===== src/rtl/pipe_pkg.sv =====
// pipe_pkg: shared definitions for the EX->MEM pipeline stage buffer.
//   stage_st_e   : occupancy state of the stage (EMPTY / FULL / SKID)
//   DEF_*        : default widths of the payload fields and stall counter
//   MEM_*_BIT    : bit positions of the read/write strobes in the memory control field
package pipe_pkg;

    localparam int unsigned DEF_WB_W   = 2;
    localparam int unsigned DEF_MEM_W  = 2;
    localparam int unsigned DEF_DATA_W = 32;
    localparam int unsigned DEF_REG_W  = 5;
    localparam int unsigned DEF_CNT_W  = 16;

    localparam int unsigned MEM_RD_BIT = 0;
    localparam int unsigned MEM_WR_BIT = 1;

    typedef enum logic [1:0] {
        ST_EMPTY = 2'd0,
        ST_FULL  = 2'd1,
        ST_SKID  = 2'd2
    } stage_st_e;

    // Width of one packed payload entry {wb, mem, result, rtdata, writeaddr}.
    function automatic int unsigned payload_w(input int unsigned wb_w,
                                              input int unsigned mem_w,
                                              input int unsigned data_w,
                                              input int unsigned reg_w);
        return wb_w + mem_w + 2 * data_w + reg_w;
    endfunction

endpackage


===== src/rtl/sat_counter.sv =====
// sat_counter: saturating up-counter.
//   clk_i  : clock
//   rst_i  : synchronous active-high reset, clears the count
//   inc_i  : add one this cycle (ignored once the count is all ones)
//   cnt_o  : current count
module sat_counter #(
    parameter int unsigned W = 16
) (
    input  logic         clk_i,
    input  logic         rst_i,
    input  logic         inc_i,
    output logic [W-1:0] cnt_o
);

    logic [W-1:0] cnt_q;
    logic [W-1:0] cnt_d;

    // Hold at the maximum value instead of wrapping.
    always_comb begin
        cnt_d = cnt_q;
        if (inc_i && (cnt_q != {W{1'b1}})) begin
            cnt_d = cnt_q + W'(1);
        end
    end

    always_ff @(posedge clk_i) begin
        if (rst_i) begin
            cnt_q <= '0;
        end else begin
            cnt_q <= cnt_d;
        end
    end

    assign cnt_o = cnt_q;

endmodule


===== src/rtl/ex_mem_stage_buf.sv =====
// ex_mem_stage_buf: EX->MEM pipeline register with valid/ready handshake,
// flush, stall counter and an optional one-entry skid buffer.
//
// Build option: define EX_MEM_SKID_EN to add the skid entry; ready_o then
// comes straight from the state register. Without it ready_o is
// ready_i | ~valid_o and the stage holds at most one instruction.
//
// Ports
//   clk_i, rst_i           : clock, synchronous active-high reset
//   valid_i / ready_o      : upstream (EX) handshake
//   flush_i                : squash every held instruction
//   wb_i, mem_i, result_i,
//   rtdata_i, writeaddr_i  : incoming instruction payload
//   valid_o / ready_i      : downstream (MEM) handshake
//   wb_o, mem_o, result_o,
//   rtdata_o, writeaddr_o  : held instruction (wb/mem forced to 0 on a bubble)
//   stall_cnt_o            : saturating count of cycles with valid_o & ~ready_i
module ex_mem_stage_buf
    import pipe_pkg::*;
#(
    parameter int unsigned WB_W   = DEF_WB_W,
    parameter int unsigned MEM_W  = DEF_MEM_W,
    parameter int unsigned DATA_W = DEF_DATA_W,
    parameter int unsigned REG_W  = DEF_REG_W,
    parameter int unsigned CNT_W  = DEF_CNT_W
) (
    input  logic              clk_i,
    input  logic              rst_i,
    input  logic              valid_i,
    output logic              ready_o,
    input  logic              flush_i,
    input  logic [WB_W-1:0]   wb_i,
    input  logic [MEM_W-1:0]  mem_i,
    input  logic [DATA_W-1:0] result_i,
    input  logic [DATA_W-1:0] rtdata_i,
    input  logic [REG_W-1:0]  writeaddr_i,
    output logic              valid_o,
    input  logic              ready_i,
    output logic [WB_W-1:0]   wb_o,
    output logic [MEM_W-1:0]  mem_o,
    output logic [DATA_W-1:0] result_o,
    output logic [DATA_W-1:0] rtdata_o,
    output logic [REG_W-1:0]  writeaddr_o,
    output logic [CNT_W-1:0]  stall_cnt_o
);

    // Payload layout, LSB first: writeaddr, rtdata, result, mem, wb.
    localparam int unsigned PL_W    = payload_w(WB_W, MEM_W, DATA_W, REG_W);
    localparam int unsigned CTRL_W  = WB_W + MEM_W;
    localparam int unsigned DPART_W = PL_W - CTRL_W;
    localparam int unsigned WA_LSB  = 0;
    localparam int unsigned RT_LSB  = WA_LSB + REG_W;
    localparam int unsigned RES_LSB = RT_LSB + DATA_W;
    localparam int unsigned MEM_LSB = RES_LSB + DATA_W;
    localparam int unsigned WB_LSB  = MEM_LSB + MEM_W;

    stage_st_e       state_q;
    stage_st_e       state_d;
    logic [PL_W-1:0] main_q;
    logic [PL_W-1:0] main_d;
    logic [PL_W-1:0] in_pl;
    logic            xfer_in;
    logic            xfer_out;

    assign in_pl    = {wb_i, mem_i, result_i, rtdata_i, writeaddr_i};
    assign valid_o  = (state_q != ST_EMPTY);
    assign xfer_in  = valid_i & ready_o;
    assign xfer_out = valid_o & ready_i;

`ifdef EX_MEM_SKID_EN
    logic [PL_W-1:0] skid_q;
    logic [PL_W-1:0] skid_d;

    // Decoded from state only: no path from ready_i to ready_o.
    assign ready_o = (state_q != ST_SKID);
`else
    assign ready_o = ready_i | ~valid_o;
`endif

    // Next-state and payload steering. Flush beats any transfer and keeps
    // data fields, clearing only the wb/mem control so nothing acts later.
    always_comb begin
        state_d = state_q;
        main_d  = main_q;
`ifdef EX_MEM_SKID_EN
        skid_d  = skid_q;
`endif
        if (flush_i) begin
            state_d = ST_EMPTY;
            main_d  = {{CTRL_W{1'b0}}, main_q[DPART_W-1:0]};
`ifdef EX_MEM_SKID_EN
            skid_d  = {{CTRL_W{1'b0}}, skid_q[DPART_W-1:0]};
`endif
        end else begin
            case (state_q)
                ST_EMPTY: begin
                    if (xfer_in) begin
                        main_d  = in_pl;
                        state_d = ST_FULL;
                    end
                end
                ST_FULL: begin
                    if (xfer_in && xfer_out) begin
                        main_d = in_pl;
                    end else if (xfer_out) begin
                        state_d = ST_EMPTY;
`ifdef EX_MEM_SKID_EN
                    end else if (xfer_in) begin
                        // MEM stalled: park the new instruction behind main.
                        skid_d  = in_pl;
                        state_d = ST_SKID;
`endif
                    end
                end
`ifdef EX_MEM_SKID_EN
                ST_SKID: begin
                    // Older entry leaves first; skid advances into main.
                    if (xfer_out) begin
                        main_d  = skid_q;
                        state_d = ST_FULL;
                    end
                end
`endif
                default: begin
                    state_d = ST_EMPTY;
                end
            endcase
        end
    end

    always_ff @(posedge clk_i) begin
        if (rst_i) begin
            state_q <= ST_EMPTY;
            main_q  <= '0;
`ifdef EX_MEM_SKID_EN
            skid_q  <= '0;
`endif
        end else begin
            state_q <= state_d;
            main_q  <= main_d;
`ifdef EX_MEM_SKID_EN
            skid_q  <= skid_d;
`endif
        end
    end

    // A bubble never carries write-back or memory control downstream.
    assign wb_o        = valid_o ? main_q[WB_LSB +: WB_W]   : '0;
    assign mem_o       = valid_o ? main_q[MEM_LSB +: MEM_W] : '0;
    assign result_o    = main_q[RES_LSB +: DATA_W];
    assign rtdata_o    = main_q[RT_LSB +: DATA_W];
    assign writeaddr_o = main_q[WA_LSB +: REG_W];

    sat_counter #(
        .W (CNT_W)
    ) u_stall_cnt (
        .clk_i (clk_i),
        .rst_i (rst_i),
        .inc_i (valid_o & ~ready_i),
        .cnt_o (stall_cnt_o)
    );

endmodule


===== config.mk =====
export PLATFORM = asap7
export DESIGN_NAME = ex_mem_stage_buf
export DESIGN_NICKNAME = d
export VERILOG_FILES = /design/src/rtl/pipe_pkg.sv /design/src/rtl/sat_counter.sv /design/src/rtl/ex_mem_stage_buf.sv
export SDC_FILE = /design/constraint.sdc
export NUM_CORES = 1
export LEC_CHECK = 0
export CAP_MARGIN = 5
export CORE_MARGIN = 2.5
export CORE_UTILIZATION = 25
export CORNER = WC
export CTS_CLUSTER_SIZE = 8
export DETAILED_ROUTE_END_ITERATION = 8
export DONT_BUFFER_PORTS = 1
export REMOVE_ABC_BUFFERS = 1
export SETUP_SLACK_MARGIN = 20.0
export SLEW_MARGIN = 40
export SYNTH_ARGS = -nofsm -noshare
export SYNTH_HDL_FRONTEND = slang
export SYNTH_HIERARCHICAL = 1
export SYNTH_MINIMUM_KEEP_SIZE = 0
export SYNTH_SLANG_ARGS = --single-unit

===== constraint.sdc =====
# times in ps, capacitances in fF
create_clock -name clk_i -period 530 [get_ports clk_i]
set_input_delay 26.5 -clock clk_i [delete_from_list [all_inputs] [get_ports clk_i]]
set_output_delay 26.5 -clock clk_i [all_outputs]
set_load 0.5 [all_outputs]

---- Word-level counts from Yosys, hierarchy flattened ----
Index checks and enable logic that the tools add are counted.
storage, ports and cells
  output and inout bits ................... 91
  bits in registers ....................... 91
cells by class
  muxes and demuxes ....................... 9
  add/subtract/negate cells ............... 1
  bitwise gates (word level) .............. 7
  eq/ne operators ......................... 6
  reductions and logical operators ........ 9
operator list
  kind                   number
  $mux 73                2
  $pmux 73 s2            1
  $add 16x1->16 const B  1
  $ne 16x16->1 const B   1
  $mux 2                 5
  $ne 2x2->1 const B     4
  $reduce_and 3->1       2
  $pmux 2 s2             1
  $reduce_and 4->1       1
  $reduce_bool 2->1      2
  $and 1x1->1            3
  $not 1->1              3
  $eq 2x1->1 const B     1
  $logic_and 1x1->1      2
  $logic_not 2->1        1
  $reduce_or 2->1        1
  $or 1x1->1             1

---- Logic depth before layout (Yosys ltp) ----
Gate-level depths: netlist of run 1.
  depth in word-level cells ............... 7
  mapped depth ............................ 7
  mapped depth without buffers ............ 5

---- Modules after synthesis ----
Netlist of run 1, hierarchy kept.
by module, submodules not included
  module            area an instance (um2)  cells each  sequential area each (um2)  times used
  ex_mem_stage_buf  56.206                  474         21.578                      1
  sat_counter       13.137                  95          4.666                       1

---- Worst setup path before layout of run 1 ----
No wires, ideal clock.
  kind .................................... flip-flop to flip-flop
  from .................................... reg state_q[0]
  to ...................................... reg u_stall_cnt.cnt_q[14] (netlist: u_stall_cnt/cnt_o[14])
  arrival time ............................ 381.2 ps
  path slack .............................. 118.9 ps
  cell stages (with the launch flop) ...... 8
  data required time ...................... 500.1 ps
  path buffers ............................ 2
  path through ............................ DFFHQNx1 > BUFx6f > NOR2x1 > BUFx3 > AND5x1 > AND5x1 > XNOR2x2 > NOR2x1
between the ends
  longest elaborated chain between the ends .. 3
ends and longest elaborated chain
  item                    RTL line                 text
  start, declared         ex_mem_stage_buf.sv:57   stage_st_e state_q;
  start signal, assigned  ex_mem_stage_buf.sv:139  state_q <= state_d;
  $reduce_bool 2->1       ex_mem_stage_buf.sv:66   assign valid_o = (state_q != ST_EMPTY);
  $and 1x1->1             ex_mem_stage_buf.sv:159  .inc_i (valid_o & ~ready_i),
  $logic_and 1x1->1       sat_counter.sv:21        if (inc_i && (cnt_q != {W{1'b1}})) begin
  end signal, assigned    sat_counter.sv:30        cnt_q <= cnt_d;
  end, declared           sat_counter.sv:15        logic [W-1:0] cnt_q;
No other way between the ends.
A chain may end at the register's enable or synchronous reset.

---- Worst setup path after layout of run 1 ----
  from .................................... reg state_q[0]
  to ...................................... reg main_q[26]
between the ends
  longest elaborated chain between the ends .. 7
  elaborated cells on any way between the ends .. 13
  classes of those cells .................. 3 x eq/ne; 1 x mux; 4 x bitwise; 5 x reduce/logical
ends and longest elaborated chain
  item                        RTL line                 text
  $reduce_bool 2->1           ex_mem_stage_buf.sv:66
  $not 1->1                   ex_mem_stage_buf.sv:77   assign ready_o = ready_i | ~valid_o;
  $or 1x1->1                  ex_mem_stage_buf.sv:77
  $and 1x1->1                 ex_mem_stage_buf.sv:67   assign xfer_in = valid_i & ready_o;
  $logic_and 1x1->1           ex_mem_stage_buf.sv:103  if (xfer_in && xfer_out) begin
  $ne 2x2->1 (no line)        --
  $reduce_and 4->1 (no line)  --
  end signal, assigned        ex_mem_stage_buf.sv:140  main_q <= main_d;
  end, declared               ex_mem_stage_buf.sv:59   logic [PL_W-1:0] main_q;
Several ways; a longest one is shown, not always the timed one.

==> results of run 1 <==
-- registers in the layout (all words and copies together) (netlist names) --
| name | flops |
|---|---|
| main_q | 73 |
| state_q | 1 |
| u_stall_cnt/cnt_o | 16 |
-- where the power goes --
group          total [W]  switching (W)  internal, W
Combinational  0.0000468      0.0000206    0.0000256
Sequential      0.000171     0.00000280     0.000168
Clock           0.000122      0.0000548    0.0000670
Total           0.000340      0.0000782     0.000261
-- cell usage after synthesis, drive strengths merged --
cell type | n | share of area
AND4 | 7 | 0.011
NOR3 | 2 | 0.0046
BUF | 177 | 0.23
OAI21 | 1 | 0.0017
OR4 | 3 | 0.0048
DFFHQN | 90 | 0.38
NAND2 | 4 | 0.0050
NOR2 | 27 | 0.042
OR5 | 1 | 0.0017
OR3 | 71 | 0.090
AND5 | 2 | 0.0034
XNOR2 | 13 | 0.032
INV | 88 | 0.056
AND3 | 6 | 0.0080
OA21 | 1 | 0.0015
OA211 | 73 | 0.12
AOI21 | 3 | 0.0050
-- cells by family (layout without fill, tap and decap cells) --
kind of cell,Yosys count,in the layout
XOR/XNOR,13,13
AO/OA/AOI/OAI,78,78
AND/OR/NAND/NOR,123,123
buffers and inverters,265,269
flip-flops,90,90
-- worst max-delay path, cell delays in order (launching register included) --
cell	delay [ps]
DFFHQNx1	129
OAI21x1	46
BUFx6f	46
BUFx16f	39
BUFx16f	41
OR3x1	54
BUFx2	30
OA211x2	52
-- cell type report --
cell class / instances / share of cell area
Multi-Input combinational cell: 214 / 0.3218
Sequential cell: 90 / 0.3647
Inverter: 88 / 0.05431
Clock buffer: 15 / 0.03202
Clock inverter: 1 / 0.001013
Tap cell: 120 / 0.04863
Timing Repair Buffer: 165 / 0.1775
-- how the worst max path moves through the flow --
| stage | endpoint | slack (ps) | cells past startpoint | startpoint |
|---|---|---|---|---|
| 4_1_cts | main_q[10] | 101 | 5 | state_q[0] |
| 5_1_grt | main_q[26] | 53 | 7 | state_q[0] |
| 6_report | main_q[26] | 65 | 7 | state_q[0] |
| 2_1_floorplan | main_q[0] | -292 | 3 | state_q[0] |
| 3_5_place_dp | u_stall_cnt/cnt_o[14] | 113 | 5 | u_stall_cnt/cnt_o[5] |
| 3_3_place_gp | u_stall_cnt/cnt_o[14] | 115 | 5 | u_stall_cnt/cnt_o[5] |
-- through the flow --
stage / setup WS, ps / util / power, W / instance area (um2) / TNS [ps]
floorplan: -291.6 / - / 0.0002025 / 53.28 / -20244
global placement: 115.2 / 0.2137 / 0.0002079 / 57.39 / 0
detailed placement: 112.6 / 0.2137 / 0.0002081 / 57.40 / 0
CTS: 101.1 / 0.2516 / 0.0003368 / 67.58 / 0
global route: 53.35 / 0.2679 / 0.0003503 / 71.95 / 0
finish: 65.24 / 0.2679 / 0.0003396 / 71.95 / 0
-- what timing repair did --
item	4_1_cts	5_1_grt
setup buffers	0	0
hold buffers	107	51
hold endpoints to repair	90	46
endpoints found under the setup margin	0	0
resized for setup	0	0
-- layer usage --
metal  part of all wire  global-route usage  wire, um  up-vias
M1                    -                   -         -     1687
M2                 0.35             0.07944       603     2300
M3                 0.39             0.06733       675      370
M4                 0.19             0.04285       323      102
M5                0.073             0.02379       127        2
M6                    0                   0         0        0
M7                    0                   0         0        -
==> out/results.tsv, run 1 <==
stage	metric	value	unit
outcome	status	finished clean	
drt	WL per Instance	2.495	um
global_routing	largest net degree at the start of global routing	78	
timing	RSZ-0062 raised after global routing	no	
worst_setup_path	Worst Path Arrival	559	ps
min_path	Worst Hold End	main_q[28]	
cts	number of CTS-inserted buffers	9	
global_routing	vias in the first global route	3875	
global_routing	Tot GR Track Use	0.04242	
timing	final hold violation count	0	
drt	post-detailed-route count of antenna-violating nets	0	
worst_setup_path	reg-to-reg startpoint	state_q[0]	
job	Max Cap Viol	0	
worst_setup_path	critical path fanouts, max	41	
min_path	Min-Delay Path Depth	3	
timing	Least-Margin Pin Slew	150.5	ps
drt	DRC	0	
timing	hold slack	6.331	ps
yosys	syn_area_per_cell	0.1219	um2
power_and_ir_drop	leakage	856.5	nW
cts	Reg clk slew, reported paths	40	ps
final_layout	share of cells above drive strength 1	0.4904	
drt	Vias	4461	
die	die span in y	21.65	um
final_layout	# nets final	646	
timing	final worst-path cycle share	0.8769	
cts	clock tree root driver cell	BUFx4	
yosys	largest family of logic cells by synthesized area	buffers and inverters	
yosys	compound-cell area share of the yosys netlist	0.1310	
placement	GPL Wtd Cong	0.5031	
final_layout	filler cell count	1145	
global_routing	GR Overflow Total	0	
drt	1st-pass router iterations	4	
yosys	xor and xnor area share after synthesis	0.03196	
worst_setup_path	Crit. End Element	flop	
drt	Initial DRC Count	130	
cts	H-tree depth	3	
cts	buffer depth of the longest clock path	2	
yosys	Synth Instances	569	
drt	final wirelength	1729	um
final_layout	n_diodes	0	
yosys	sequential area share after synthesis	0.3785	
final_layout	Multi-input gate area	23.15	um2
yosys	mapped cell area	69.34	um2
min_path	hold crit path type	in -> reg	
die	Core Box Area	268.6	um2
timing	final critical-path required period	464.8	ps
yosys	YS warnings	33	
die	die area	468.9	um2
die	Ports	169	
final_layout	area grow syn2layout	3.764	%
power_and_ir_drop	Power Density	4720	nW/um2
worst_setup_path	Setup CP Type	reg -> reg	
placement	post-DP HPWL	1200	um
final_layout	final non-filler cell total	693	
global_routing	first-pass GRT wire length	2378	um
final_layout	Seq. cell area	26.24	um2
timing	max-slew violations	0	
final_layout	commonest non-fill, non-tap cell in the layout	BUFx2	
cts	worst skew pair latency	97	ps
final_layout	most frequent cells in the layout	BUFx2 (159), DFFHQNx1 (90), INVx1 (85), OA211x2 (73), OR3x1 (71)	
worst_setup_path	r2r setup slk	65	ps
yosys	adder-cell share of the synthesized area	0	
timing	worst clock skew	6.553	ps
die	die width	21.65	um
placement	dpl cells	517	
die	Initial Utilization	0.2582	
die	row cnt	60	
cts	CTS sink cnt	90	
power_and_ir_drop	Max VDD drop	1.453	mV
timing	Relative slew margins	0.5298	
worst_setup_path	reg2reg path depth	7	
timing	Achievable Freq	2152	MHz
placement	port bufs	0	
worst_setup_path	Worst EP required	624	ps
cts	CTS tree	done	
drt	vias per std cell	6.437	
worst_setup_path	r2r endpoint	main_q[26]	
min_path	Hold Path Origin	rtdata_i[23]	
yosys	FF+latch count, synth	90	
yosys	synth unique cells	26	
worst_setup_path	Startpoint Class	flop	
timing	final setup fails	0	
yosys	simple-gate share of the synthesized area	0.1709	
Note: power is estimated with default switching activity, not from simulation.
==> run 2: changes to the inputs <==
--- a/config.mk
+++ b/config.mk
@@ -6,12 +6,15 @@
 export NUM_CORES = 1
 export LEC_CHECK = 0
 export CAP_MARGIN = 5
+export CELL_PAD_IN_SITES_DETAIL_PLACEMENT = 0
+export CELL_PAD_IN_SITES_GLOBAL_PLACEMENT = 1
 export CORE_MARGIN = 2.5
 export CORE_UTILIZATION = 25
 export CORNER = WC
 export CTS_CLUSTER_SIZE = 8
 export DETAILED_ROUTE_END_ITERATION = 8
 export DONT_BUFFER_PORTS = 1
+export PLACE_DENSITY_LB_ADDON = 0.1
 export REMOVE_ABC_BUFFERS = 1
 export SETUP_SLACK_MARGIN = 20.0
 export SLEW_MARGIN = 40
==> run 2 against run 1 <==
Effect of this change:
- sequential power is essentially flat
- sequential share of layout area shrank 0.088 points
- flip-flop and latch count is the same
- non-clock buffer count grew 7
- cell area grew 0.24%
- clock skew grew 0.49 ps
- via count shrank 1.2%
- core utilization grew 0.065 points
==> out/results.tsv, run 2 (synthesized netlist as in run 1, its figures left out) <==
stage	metric	value	unit
timing	Relative slew margins	0.4582	
timing	Achievable Freq	2122	MHz
timing	Least-Margin Pin Slew	173.4	ps
drt	Vias	4406	
drt	1st-pass router iterations	3	
timing	worst clock skew	7.048	ps
timing	post-route setup slack	58.75	ps
final_layout	share of cells above drive strength 1	0.4966	
cts	CTS sink cnt	90	
worst_setup_path	Worst Path Arrival	553	ps
job	Max Cap Viol	0	
final_layout	# nets final	653	
min_path	hold crit path type	in -> reg	
worst_setup_path	CP peak stage delay	130	ps
final_layout	commonest non-fill, non-tap cell in the layout	BUFx2	
worst_setup_path	critical path fanouts, max	57	
global_routing	largest net degree at the start of global routing	72	
timing	final worst-path cycle share	0.8892	
die	die area	468.9	um2
cts	CTS tree	done	
drt	final wirelength	1855	um
drt	WL per Instance	2.650	um
die	die width	21.65	um
global_routing	first-pass GRT wire length	2496	um
final_layout	n_diodes	0	
timing	final hold violation count	0	
die	row cnt	60	
timing	max-slew violations	0	
power_and_ir_drop	leakage	843.1	nW
die	Core Box Area	268.6	um2
cts	buffer depth of the longest clock path	2	
cts	clock tree root driver cell	BUFx4	
timing	setup TNS	0	ps
global_routing	Tot GR Track Use	0.04514	
cts	number of CTS-inserted buffers	9	
final_layout	Finished Core Util	0.2686	
worst_setup_path	CP max stage cell	DFFHQNx1	
placement	post-DP HPWL	1309	um
placement	port bufs	0	
outcome	status	finished clean	
power_and_ir_drop	Power Density	4525	nW/um2
worst_setup_path	CP dominant cell by count	BUFx2	
final_layout	Biggest register	main_q	
worst_setup_path	Setup CP Type	reg -> reg	
drt	Initial DRC Count	72	
drt	post-detailed-route count of antenna-violating nets	0	
placement	Worst Setup Slack post-DPL	103.5	ps
cts	worst skew pair latency	99	ps
worst_setup_path	Worst EP required	612	ps
drt	DRC	0	
final_layout	most frequent cells in the layout	BUFx2 (167), DFFHQNx1 (90), INVx1 (85), OA211x2 (73), OR3x1 (71)	
die	Initial Utilization	0.2582	
global_routing	GR Overflow Total	0	
drt	vias per std cell	6.294	
timing	RSZ-0062 raised after global routing	no	
final_layout	area grow syn2layout	4.017	%
cts	post-cts sizing count	0	
worst_setup_path	Crit. End Element	flop	
timing	final critical-path required period	471.3	ps
power_and_ir_drop	Max VDD drop	1.383	mV
die	die span in y	21.65	um
cts	Reg clk slew, reported paths	51	ps
global_routing	vias in the first global route	3895	
final_layout	Largest register FFs	73	
placement	GPL Wtd Cong	0.4955	
cts	H-tree depth	3	
worst_setup_path	Startpoint Class	flop	
worst_setup_path	crit path cell chain	OAI21x1 > BUFx5 > OR3x1 > BUFx2 > OA211x2 > BUFx2	
timing	final setup fails	0	
die	Ports	169	
-- run 2: cell types whose count changed in the layout (fill, tap and decap cells not counted), sizes merged --
cell,delta
CKINVDC,+3
BUF,+2
INV,+2
-- run 2: critical path: cells and delay by family (launching register included) --
kind            cells  cell delay, ps
buf+inv             3             140
flops               1             130
compound gates      2              97
simple gates        1              52
-- run 2: per-stage QoR --
step	cells	instance area (um2)	power [W]	hold slack [ps]
floorplan	392	53.28	0.0002025	19.85
global placement	518	57.43	0.0002086	25.21
detailed placement	518	57.43	0.0002086	25.77
CTS	642	67.88	0.0003261	-28.06
global route	700	72.13	0.0003393	0.08440
finish	700	72.13	0.0003263	6.109
-- run 2: cell type report --
type                       count  area [um2]
fill                        1252       196.4
inverter                      88       3.893
sequential                    90       26.24
timing repair buffer         172       12.76
clock buffer                  10       1.356
multi-input combinational    214       23.15
clock inverter                 6       1.225
tap                          120       3.499
-- run 2: power by group --
part / switching, W / internal, W
combinational: 0.0000212 / 0.0000251
sequential: 0.00000278 / 0.000168
clock: 0.0000634 / 0.0000453
total: 0.0000873 / 0.000238
-- run 2: timing repair --
action / CTS / global route
endpoints found under the setup margin: 0 / 0
setup buffers: 0 / 0
endpoints found under the hold margin: 90 / 46
hold buffers: 108 / 58
-- run 2: worst paths after layout --
kind,from,end,slack (ps),cells after the start
worst min-delay path,valid_i,main_q[29],6,3
worst min register to register,u_stall_cnt/cnt_o[15],u_stall_cnt/cnt_o[15],107,3
worst max register to register,state_q[0],main_q[46],59,6
worst max-delay path,state_q[0],main_q[46],59,6
-- run 2: routing by layer --
metal,wire (um),track usage,share of wire
M7,0,0,0
M6,0,0,0
M5,128,0.02465,0.069
M4,330,0.04745,0.18
M3,732,0.07237,0.39
M2,663,0.08261,0.36
==> run 3: changes to the inputs <==
--- a/config.mk
+++ b/config.mk
@@ -11,6 +11,7 @@
 export CORE_MARGIN = 2.5
 export CORE_UTILIZATION = 25
 export CORNER = WC
+export CTS_BUF_LIST = BUFx8_ASAP7_75t_R
 export CTS_CLUSTER_SIZE = 8
 export DETAILED_ROUTE_END_ITERATION = 8
 export DONT_BUFFER_PORTS = 1
==> run 3 against run 2 <==
Effect of this change:
- worst setup slack improved by 27 ps
- highest routed layer unchanged
- largest cell class unchanged
- maximum frequency rose by 6.0%
- register-to-register slack improved by 27 ps
- cell area fell by 7.8%
- count of clock-buffer cells in the layout fell by 1
- global-route usage barely moved
==> out/results.tsv, run 3 (synthesized netlist as in run 1, its figures left out) <==
stage	metric	value	unit
outcome	status	finished clean	
final_layout	share of cells above drive strength 1	0.4148	
power_and_ir_drop	Comb pwr share	0.121	
worst_setup_path	Setup CP Type	reg -> reg	
timing	Achievable Freq	2249	MHz
cts	Reg clk slew, reported paths	30	ps
timing	Relative slew margins	0.4546	
drt	WL per Instance	2.903	um
final_layout	commonest non-fill, non-tap cell in the layout	DFFHQNx1	
power_and_ir_drop	Sequential Power Share	0.522	
power_and_ir_drop	Max VDD drop	1.332	mV
worst_setup_path	Worst Path Arrival	505	ps
timing	final worst-path cycle share	0.8388	
die	Ports	169	
final_layout	Largest register FFs	73	
timing	final setup fails	0	
power_and_ir_drop	Sw Ratio	0.2648	
drt	post-detailed-route count of antenna-violating nets	0	
global_routing	first-pass GRT wire length	2488	um
final_layout	area grow syn2layout	-4.057	%
timing	final critical-path required period	444.6	ps
die	Initial Utilization	0.2582	
final_layout	Biggest register	main_q	
placement	port bufs	0	
drt	final wirelength	1797	um
timing	max-slew violations	0	
worst_setup_path	Startpoint Class	flop	
die	Core Box Area	268.6	um2
power_and_ir_drop	leakage	750.1	nW
drt	vias per std cell	6.523	
drt	M2 Wirelength	636	um
worst_setup_path	Crit. End Element	flop	
cts	H-tree depth	3	
cts	number of CTS-inserted buffers	9	
min_path	hold crit path type	in -> reg	
cts	clock tree root driver cell	BUFx8	
global_routing	GR Overflow Total	0	
final_layout	most frequent cells in the layout	DFFHQNx1 (90), BUFx2 (86), INVx1 (85), OA211x2 (73), OR3x1 (71)	
drt	uppermost routed layer	M5	
worst_setup_path	Worst EP required	591	ps
timing	setup TNS	0	ps
global_routing	largest net degree at the start of global routing	72	
drt	M4 routed WL	321	um
job	Max Cap Viol	0	
power_and_ir_drop	Pwr Total	0.0003293	W
cts	CTS sink cnt	90	
placement	post-DP HPWL	1309	um
timing	RSZ-0062 raised after global routing	no	
global_routing	Tot GR Track Use	0.04479	
cts	buffer depth of the longest clock path	2	
drt	Vias	4038	
die	die width	21.65	um
placement	Post-DP Area	57.43	um2
global_routing	vias in the first global route	3834	
timing	worst clock skew	5.572	ps
die	die span in y	21.65	um
final_layout	n_diodes	0	
drt	1st-pass router iterations	4	
power_and_ir_drop	NetSw	0.00008720	W
final_layout	# nets final	572	
timing	final hold violation count	0	
cts	worst skew pair latency	81	ps
power_and_ir_drop	Clock power frac	0.357	
worst_setup_path	critical path fanouts, max	57	
drt	Initial DRC Count	83	
die	die area	468.9	um2
power_and_ir_drop	Power Density	4950	nW/um2
placement	GPL Wtd Cong	0.4955	
drt	wire length on M3	712	um
timing	Least-Margin Pin Slew	174.5	ps
final_layout	cell area after layout	66.53	um2
die	row cnt	60	
cts	CTS tree	done	
power_and_ir_drop	Internal	0.0002414	W
drt	DRC	0	
run 3: path summary, 6_finish.rpt:
check	start	endpoint	slack (ps)	cells after the start
max	state_q[0]	main_q[46]	85	5
min	flush_i	main_q[33]	7	2
max reg2reg	state_q[0]	main_q[46]	85	5
min reg2reg	u_stall_cnt/cnt_o[15]	u_stall_cnt/cnt_o[15]	107	3
run 3: final cells by class:
type                    instances  area, um2
repair buffers                 91      6.853
multi-input cells             214      23.15
flip-flops and latches         90      26.24
clock inverters                 7      1.312
well taps                     120      3.499
inverters                      88      3.893
fillers                      1199      202.0
clock buffers                   9      1.575
run 3: routing by layer:
metal,global-route usage,up-vias
M3,0.07422,310
M1,-,1539
M6,0,0
M4,0.04544,82
M2,0.08322,2107
M5,0.02146,0
M7,0,-
run 3: repair_timing:
item | CTS | global route
hold buffers | 82 | 3
setup buffers | 0 | 0
resized for setup | 0 | 0
endpoints found under the setup margin | 0 | 0
hold endpoints to repair | 90 | 1
run 3: worst max-delay path: stages, from the launching register on:
cell	delay, ps
DFFHQNx1	125
OAI21x1	61
BUFx5	88
OR3x1	52
BUFx2	26
OA211x2	37
run 3: power groups by stage:
| stage | Clock [W] | Sequential (W) | Combinational [W] |
|---|---|---|---|
| after floorplan | 0 | 0.000177 | 0.0000254 |
| after global placement | 0 | 0.000177 | 0.0000311 |
| after detailed placement | 0 | 0.000177 | 0.0000312 |
| after CTS | 0.000122 | 0.000172 | 0.0000409 |
| after global routing | 0.000126 | 0.000172 | 0.0000432 |
| final | 0.000118 | 0.000172 | 0.0000399 |
run 3: metrics by stage:
step	hold WS [ps]	worst slack (ps)	instances	utilization
2_1_floorplan	19.85	-291.6	392	-
3_3_place_gp	25.21	106.0	518	0.2138
3_5_place_dp	25.77	103.5	518	0.2138
4_1_cts	0.3298	100.8	616	0.2469
5_1_grt	2.153	74.52	619	0.2477
6_report	6.574	85.43	619	0.2477
